`config.mk`:
```
export PLATFORM = asap7
export DESIGN_NAME = pcie_dllp_tx_scheduler
export DESIGN_NICKNAME = d
export VERILOG_FILES = /design/src/rtl/pcie_dllp_tx_scheduler.sv
export SDC_FILE = /design/constraint.sdc
export NUM_CORES = 1
export LEC_CHECK = 0
export ABC_AREA = 1
export BUFFER_PORTS_ARGS = -buffer_cell BUFx4_ASAP7_75t_R
export CAP_MARGIN = 15
export CORE_UTILIZATION = 60
export CORNER = WC
export DETAILED_ROUTE_END_ITERATION = 8
export PLACE_DENSITY = 0.88
export SYNTH_ARGS = -nofsm -noshare
export SYNTH_HDL_FRONTEND = slang
export SYNTH_SLANG_ARGS = --single-unit
```
`constraint.sdc`:
```
# times in ps, capacitances in fF
create_clock -name clk -period 730 [get_ports clk]
set_input_delay 146 -clock clk [delete_from_list [all_inputs] [get_ports clk]]
set_output_delay 146 -clock clk [all_outputs]
set_load 5 [all_outputs]
```
`src/rtl/pcie_dllp_tx_scheduler.sv`:
```
// pcie_dllp_tx_scheduler: arbitrates Ack, Nak and UpdateFC DLLPs onto one registered transmit slot
module pcie_dllp_tx_scheduler #(
   parameter int ACK_TIMER_LIMIT = 64,
   parameter int FC_TIMER_LIMIT  = 1024
) (
   input  logic        clk,
   input  logic        rst,
   input  logic        ack_req_i,
   input  logic [11:0] ack_seq_i,
   input  logic        nak_req_i,
   input  logic [11:0] nak_seq_i,
   input  logic [2:0]  fc_upd_req_i,
   input  logic [23:0] fc_hdr_credit_i,
   input  logic [35:0] fc_data_credit_i,
   output logic        dllp_valid_o,
   output logic [2:0]  dllp_type_o,
   output logic [11:0] dllp_seq_o,
   output logic [7:0]  dllp_hdr_fc_o,
   output logic [11:0] dllp_data_fc_o,
   input  logic        dllp_ready_i
);
   localparam int AW = $clog2(ACK_TIMER_LIMIT + 1);
   localparam int FW = $clog2(FC_TIMER_LIMIT);
   localparam logic [AW-1:0] ACK_LIM = AW'(ACK_TIMER_LIMIT);
   localparam logic [FW-1:0] FC_LAST = FW'(FC_TIMER_LIMIT - 1);
   typedef enum logic {EMPTY, FULL} state_t;
   state_t          state, state_nx;
   logic            ack_pend, nak_pend, nak_sched;
   logic [11:0]     ack_seq, nak_seq;
   logic [2:0]      fc_pend, fc_clr;
   logic [AW-1:0]   ack_timer;
   logic [FW-1:0]   fc_timer;
   logic [1:0]      rr_ptr, p1, p2, fc_idx;
   logic [7:0]      fc_hdr;
   logic [11:0]     fc_data;
   logic            nak_acc, ack_acc, fc_wrap, ack_el, fc_el, take, load;
   logic            win_nak, win_ack, win_fc;
   assign dllp_valid_o = state == FULL;
   // Slot state register; reset empties the slot and drops valid immediately
   always_ff @(posedge clk or posedge rst) begin
      if (rst) state <= EMPTY;
      else     state <= state_nx;
   end
   // Request acceptance, priority arbitration (Nak > timed-out Ack > round-robin FC) and next slot state
   always_comb begin
      nak_acc  = nak_req_i && !nak_sched;
      ack_acc  = ack_req_i && !nak_acc;
      fc_wrap  = fc_timer == FC_LAST;
      ack_el   = ack_pend && ack_timer == ACK_LIM;
      fc_el    = |fc_pend;
      p1       = rr_ptr == 2'd2 ? 2'd0 : rr_ptr + 2'd1;
      p2       = rr_ptr == 2'd0 ? 2'd2 : rr_ptr - 2'd1;
      fc_idx   = fc_pend[rr_ptr] ? rr_ptr : fc_pend[p1] ? p1 : p2;
      fc_hdr   = fc_idx == 2'd0 ? fc_hdr_credit_i[7:0] : fc_idx == 2'd1 ? fc_hdr_credit_i[15:8] : fc_hdr_credit_i[23:16];
      fc_data  = fc_idx == 2'd0 ? fc_data_credit_i[11:0] : fc_idx == 2'd1 ? fc_data_credit_i[23:12] : fc_data_credit_i[35:24];
      take     = state == EMPTY || dllp_ready_i;
      load     = take && (nak_pend || ack_el || fc_el);
      win_nak  = load && nak_pend;
      win_ack  = load && !nak_pend && ack_el;
      win_fc   = load && !nak_pend && !ack_el;
      fc_clr   = win_fc ? 3'b001 << fc_idx : 3'b000;
      state_nx = take ? (load ? FULL : EMPTY) : state;
   end
   // Pending requests, coalescing Ack timer, periodic FC refresh timer and round-robin pointer
   always_ff @(posedge clk or posedge rst) begin
      if (rst) begin
         ack_pend  <= 1'b0;
         nak_pend  <= 1'b0;
         nak_sched <= 1'b0;
         ack_seq   <= '0;
         nak_seq   <= '0;
         fc_pend   <= '0;
         ack_timer <= '0;
         fc_timer  <= '0;
         rr_ptr    <= '0;
      end else begin
         nak_pend  <= nak_acc || (nak_pend && !win_nak);
         nak_sched <= nak_acc || (nak_sched && !ack_req_i);
         if (nak_acc) nak_seq <= nak_seq_i;
         ack_pend  <= !nak_acc && (ack_acc || (ack_pend && !win_ack));
         if (ack_acc) ack_seq <= ack_seq_i;
         ack_timer <= (ack_acc && (!ack_pend || win_ack)) ? '0 :
                      (ack_pend && ack_timer != ACK_LIM) ? ack_timer + 1'b1 : ack_timer;
         fc_pend   <= (fc_pend & ~fc_clr) | fc_upd_req_i | {3{fc_wrap}};
         fc_timer  <= fc_wrap ? '0 : fc_timer + 1'b1;
         if (win_fc) rr_ptr <= fc_idx == 2'd2 ? 2'd0 : fc_idx + 2'd1;
      end
   end
   // Output slot contents, captured on the load edge and held until accepted
   always_ff @(posedge clk or posedge rst) begin
      if (rst) begin
         dllp_type_o    <= '0;
         dllp_seq_o     <= '0;
         dllp_hdr_fc_o  <= '0;
         dllp_data_fc_o <= '0;
      end else if (load) begin
         dllp_type_o    <= win_nak ? 3'd1 : win_ack ? 3'd0 : {1'b0, fc_idx} + 3'd2;
         dllp_seq_o     <= win_nak ? nak_seq : win_ack ? ack_seq : 12'd0;
         dllp_hdr_fc_o  <= win_fc ? fc_hdr : 8'd0;
         dllp_data_fc_o <= win_fc ? fc_data : 12'd0;
      end
   end
endmodule

```
==> results by group, run 1 <==
Synth
  • Cell taking the most area after synthesis: DFFASRHQNx1
  • Gate Count Post-Synth: around 590
  • Post-synth ARST share: 100%
  • Count leader, synth: INVx1
  • Syn avg cell area: 0.131 sq um
  • Synth warn: 1
  • Share of the synthesized area in the top cell type: 41.6%
  • Synth area leaders: DFFASRHQNx1 42%, NOR3x1 9.3%, NOR2x1 8.5%
  • #FFs+latches synth: 85
  • Post-Syn Area: around 78 sq um
  • Commonest cells in the netlist: 145 x INVx1, 85 x DFFASRHQNx1, 75 x NOR2x1
  • Top_reg_cell synth: DFFASRHQNx1
  • Netlist cell types: 26
  • Seq/Total Area, Yosys: 41.6%

Clock network
  • TritonCTS Buffers: 9
  • CTS root buf: BUFx4
  • H-tree depth: 3
  • Worst-skew pair later-pin latency: 95 ps
  • Clock Sinks: 85
  • Hold-fix buffer count after cts: 0
  • CTS max path bufs: 2
  • TritonCTS clock tree: done
  • Post-CTS Setup Inserts: 0
  • Post_cts resized: 0
  • Worst-path clk slew: 42 ps

STA
  • Setup slack after layout: approximately 150 ps
  • Crit path time final: 583 ps
  • Hold Worst Slack: 65.2 ps
  • Worst-margin pin slew: 253 ps
  • Max-Slew Margin vs Limit: 20.9%
  • Slew Limit Fails: 0
  • RSZ-0062 raised after global routing: false
  • Fin crit share: 79.9%
  • Max Freq: 1.72 GHz
  • Endpoints failing hold: 0
  • Final Skew: 6.62 ps
  • Setup violators final: 0
  • Final setup TNS: 0 ps

Critical path
  • Slowest CP cell: DFFASRHQNx1
  • Crit-path max FO: 15
  • CP Cell Sequence: INVx4 > NAND3x1 > NAND2x2 > INVx1 > BUFx2 > AOI21x1 > NOR2x1 > NOR2x1 > OAI21x1 > NAND2x1
  • Most frequent cell on the critical path: NOR2x1
  • Worst EP arrival: about 650 ps
  • Crit. End Element: flop
  • Startpoint Class: flop
  • Critical Path RT: 794 ps
  • Top delay family on crit path: buffers and inverters
  • Crit path kind: reg -> reg
  • Buf/Inv on CP: 3
  • Crit-path max cell delay: 149 ps

Drt
  • DR iter-0 viols: 99
  • Antenna-violating nets left: 0
  • Vias: 5536
  • WL final: approximately 1600 um
  • Mean number of vias per cell: 6.29
  • Drt wl/cell: 1.81 um
  • DRC Markers: 0
  • Drt pass-1 iters: 3

Floorplan
  • Initial Util: roughly 62%
  • Core Region: 125 sq um
  • Die area: 179 sq um
  • IO Count: 128
  • Die H: 13.4 um
  • Die width: 13.4 um
  • Rows: 41

Layout
  • NumNets Final: 885
  • Layout Cells excl Fill: 880
  • Final core occ: 77.5%
  • Diodes inserted: 0
  • Share of layout cells above drive strength 1: 22.7%
  • Synthesis-to-finish area growth: 24.9%

Placed design
  • DP HPWL: 1250 um
  • Dpl cells: about 860
  • IO Port Bufs: 127
  • Final Wtd Congestion: 0.574
  • Dpl ws: roughly 150 ps

Global route
  • First-pass GRT wire length: 2610 um
  • Total gr overflow: 0
  • Vias in the first global route: 5396
  • Largest net degree at the start of global routing: 68
  • Total GRT Usage: 11.3%

Run
  • Maxcap violations: 0

Pwr
  • Static Leak: 921 nW
  • Pwr/cell area: 5680 nW/um^2
  • VDD IR max: 0.00577 V

Status
  • Outcome: finished clean

Worst hold path
  • HP Class: in -> reg
[per-stage QoR]
stage,power [W],instance area (sq um)
final,0.000550,96.8
after global routing,0.000571,96.8
after global placement,0.000484,95.0
after detailed placement,0.000488,95.0
after floorplan,0.000430,81.2
after CTS,0.000551,96.8
[worst reg2reg max path, delay by kind of cell (launching register included)]
| family | cells | stage delay (ps) |
|---|---|---|
| buf+inv | 3 | 211 |
| simple gates | 5 | 146 |
| compound gates | 2 | 47 |
| flops | 1 | 149 |
[routing by layer]
| metal | track usage, % | wire length (um) | part of all wire, % |
|---|---|---|---|
| M2 | 26.3 | 565 | 36 |
| M3 | 22.3 | 767 | 48 |
| M4 | 3.49 | 191 | 12 |
| M5 | 3.76 | 66 | 4.1 |
| M6 | 0 | 0 | 0 |
| M7 | 0 | 0 | 0 |
[cells by family (layout without fill, tap and decap cells)]
group | after synthesis | in the layout | synth area share, %
AO/OA/AOI/OAI | 110 | 110 | 16.0
buffers and inverters | 176 | 299 | 11.3
XOR/XNOR | 14 | 14 | 2.90
AND/OR/NAND/NOR | 205 | 205 | 28.1
flip-flops | 85 | 85 | 41.6
other | 1 | 85 | 0.0564
[layout make-up]
cell class,instances,area (sq um)
clock buffer,10,1.09
timing repair buffer,136,13.6
clock inverter,6,0.758
tap,82,2.39
multi-input combinational,329,36.5
inverter,147,6.56
fill,620,28.1
tie,85,3.72
sequential,85,32.2
[path summary, 6_finish.rpt]
kind                       cells past startpoint  slack, ps           start                end
min in group asynchronous                      2        105             rst  dllp_data_fc_o[4]
min reg2reg                                    1         83  dllp_seq_o[11]     dllp_seq_o[11]
min                                            2         65       ack_req_i          nak_sched
max                                           10        147       rr_ptr[1]   dllp_hdr_fc_o[4]
max reg2reg                                   10        147       rr_ptr[1]   dllp_hdr_fc_o[4]
max in group asynchronous                      3        438             rst      dllp_seq_o[8]
[where the power goes]
| group | switching, W | internal [W] |
|---|---|---|
| clock | 0.0000391 | 0.0000247 |
| combinational | 0.000219 | 0.000122 |
| sequential | 0.0000184 | 0.000125 |
[state kept, by name, summed over array words and instances (netlist names)]
register	cells
ack_timer	7
dllp_valid_o	1
rr_ptr	2
nak_sched	1
nak_seq	12
dllp_seq_o	12
dllp_hdr_fc_o	8
ack_seq	12
dllp_data_fc_o	12
ack_pend	1
dllp_type_o	3
fc_timer	10
nak_pend	1
fc_pend	3
[layout by cell type, fill, tap and decap left out, types with 2 or more instances in the layout]
master	n
NAND2x1	57
BUFx2	8
INVx3	2
INVx1	142
AND2x2	4
NAND3x1	6
INVx2	3
TIEHIx1	85
NOR2x1	75
AOI21x1	28
DFFASRHQNx1	85
XOR2x2	13
OAI21x1	38
OA21x2	3
NOR3x1	45
BUFx4	136
AOI22x1	12
AND3x1	14
INVx4	4
AO21x1	27
No activity file was read; power rests on OpenSTA's default activity.
==> run 2, diff against run 1 <==
- CORE_UTILIZATION: 60 -> 51
- PLACE_DENSITY: 0.88 -> 0.8
- clock period: 730 -> 480 ps (I/O delays scaled with it)
==> run 2 against run 1 <==
  * First-iteration DRC count rose by 67%
  * Power up 57%
  * Count of clock-buffer cells in the layout grew 1
  * Fmax increased by 25%
  * Clock skew up 0.82 ps
  * Largest power group unchanged
  * Critical path type unchanged
  * Routed wire length grew 1.1%
  * Global-route usage shrank 1.5 points
  * Sequential cell count stayed put
  * Die area up 15%
  * Design area increased by 2.6%
  * Worst setup slack worse by 130 ps
==> results by group, run 2 (same netlist as run 1, synthesis figures left out) <==
Drt
  • Drt wl/cell: 1.77 um
  • Vias: 5581
  • DRC Markers: 0
  • Antenna-violating nets left: 0
  • DR iter-0 viols: 165
  • WL final: 1610 um
  • Drt pass-1 iters: 3
  • Mean number of vias per cell: 6.14

STA
  • Slew Limit Fails: 0
  • Max-Slew Margin vs Limit: 43.0%
  • Fin crit share: 97.4%
  • Setup violators final: 0
  • Worst-margin pin slew: 183 ps
  • Endpoints failing hold: 0
  • Final Skew: roughly 7.4 ps
  • Crit path time final: 467 ps
  • Hold Worst Slack: 18.8 ps
  • Max Freq: approximately 2.1 GHz

Placed design
  • Final Wtd Congestion: 0.563
  • IO Port Bufs: 127
  • Area after DPL: 96.9 sq um
  • DP HPWL: 1250 um

Floorplan
  • Initial Util: 52.0%
  • Die width: ~14 um
  • IO Count: 128
  • Core Region: 149 sq um
  • Rows: 45
  • Die H: approximately 14 um
  • Die area: about 210 sq um

Worst hold path
  • HP Class: in -> reg

Clock network
  • Clock Sinks: 85
  • Hold-fix buffer count after cts: 0
  • Worst-skew pair later-pin latency: 95 ps
  • CTS root buf: BUFx4
  • Worst-path clk slew: around 40 ps
  • CTS max path bufs: 2
  • TritonCTS clock tree: done
  • TritonCTS Buffers: 9
  • H-tree depth: 3

Global route
  • First-pass GRT wire length: 2640 um
  • Largest net degree at the start of global routing: 49
  • Total GRT Usage: under 10%
  • Vias in the first global route: 5446
  • Total gr overflow: 0

Pwr
  • Static Leak: 967 nW
  • Pwr/cell area: about 8700 nW/um^2
  • VDD IR max: slightly below 0.005 V

Critical path
  • Crit-path max FO: 20
  • Slowest CP cell: DFFASRHQNx1
  • Crit-path max cell delay: 123 ps
  • Critical Path RT: 544 ps
  • CP Cell Sequence: INVx1 > NOR2x1 > AOI21x1 > NOR2x2 > BUFx4 > NOR3x1 > OAI21x1 > NAND2x1
  • Crit. End Element: flop
  • Crit path kind: reg -> reg
  • Worst EP arrival: ~530 ps
  • Startpoint Class: flop

Run
  • Maxcap violations: 0

Layout
  • Synthesis-to-finish area growth: 28.3%
  • NumNets Final: 906
  • Diodes inserted: 0
  • Final Cell Area: 99.4 sq um
  • Commonest non-fill, non-tap cell in the layout: INVx1
  • Fillers: 780
  • Most frequent cells in the layout: 141 x INVx1, 137 x BUFx4, 85 x DFFASRHQNx1, 85 x TIEHIx1, 75 x NOR2x1
  • Share of layout cells above drive strength 1: 24.8%

Status
  • Outcome: finished clean
## run 2: cell count changes in the layout (fill, tap and decap cells not counted), sizes merged
cell  before  now
INV      152  151
BUF      146  168
## run 2: layout make-up
cell class / instances / area (sq um) / share of cell area (%)
Sequential cell: 85 / 32.2 / 32.4
Multi-Input combinational cell: 329 / 36.5 / 36.7
Tie cell: 85 / 3.72 / 3.74
Clock inverter: 5 / 0.700 / 0.704
Tap cell: 90 / 2.62 / 2.64
Timing Repair Buffer: 157 / 15.8 / 15.9
Inverter: 147 / 6.58 / 6.61
Clock buffer: 11 / 1.30 / 1.31
## run 2: per-stage QoR
| step | total power [W] | instances | utilization (%) | setup TNS [ps] | setup WS [ps] |
|---|---|---|---|---|---|
| after floorplan | 0.000653 | 675 | - | 0 | 27.2 |
| after global placement | 0.000748 | 888 | 65.1 | 0 | 14.0 |
| after detailed placement | 0.000755 | 888 | 65.1 | 0 | 5.57 |
| after CTS | 0.000861 | 905 | 66.5 | 0 | 8.44 |
| after global routing | 0.000897 | 909 | 66.7 | -1.99 | -1.46 |
| final | 0.000862 | 909 | 66.7 | 0 | 12.7 |
## run 2: report_power, final
part / leakage [nW] / switching (W) / internal [W]
combinational: 747 / 0.000340 / 0.000202
clock: 30.7 / 0.0000598 / 0.0000440
sequential: 190 / 0.0000236 / 0.000191
## run 2: what timing repair did
action | in CTS | in global routing
resized for setup | 1 | 2
pin swaps | 0 | 0
endpoints found under the setup margin | 4 | 20
cloned | 0 | 0
setup buffers | 1 | 4
## run 2: worst paths after layout
path / start / end / slack [ps] / cells past startpoint
hold / removal: ack_req_i / nak_sched / 19 / 2
min in group asynchronous: rst / dllp_seq_o[5] / 40 / 2
hold reg to reg: dllp_seq_o[8] / dllp_seq_o[8] / 82 / 1
max in group asynchronous: rst / ack_seq[8] / 294 / 3
setup reg to reg: rr_ptr[0] / dllp_data_fc_o[5] / 13 / 8
setup / recovery: rr_ptr[0] / dllp_data_fc_o[5] / 13 / 8
## run 2: layer usage
metal / GRT usage (%) / wire (um)
M7: 0 / 0
M4: 2.22 / 160
M5: 3.55 / 62
M2: 23.1 / 603
M3: 19.3 / 781
M6: 0 / 0
## run 2: worst max-delay path: cells and delay by family (launching register included)
kind	cells	cell delay [ps]
compound gates	2	61
flops	1	123
simple gates	4	121
buf+inv	2	121
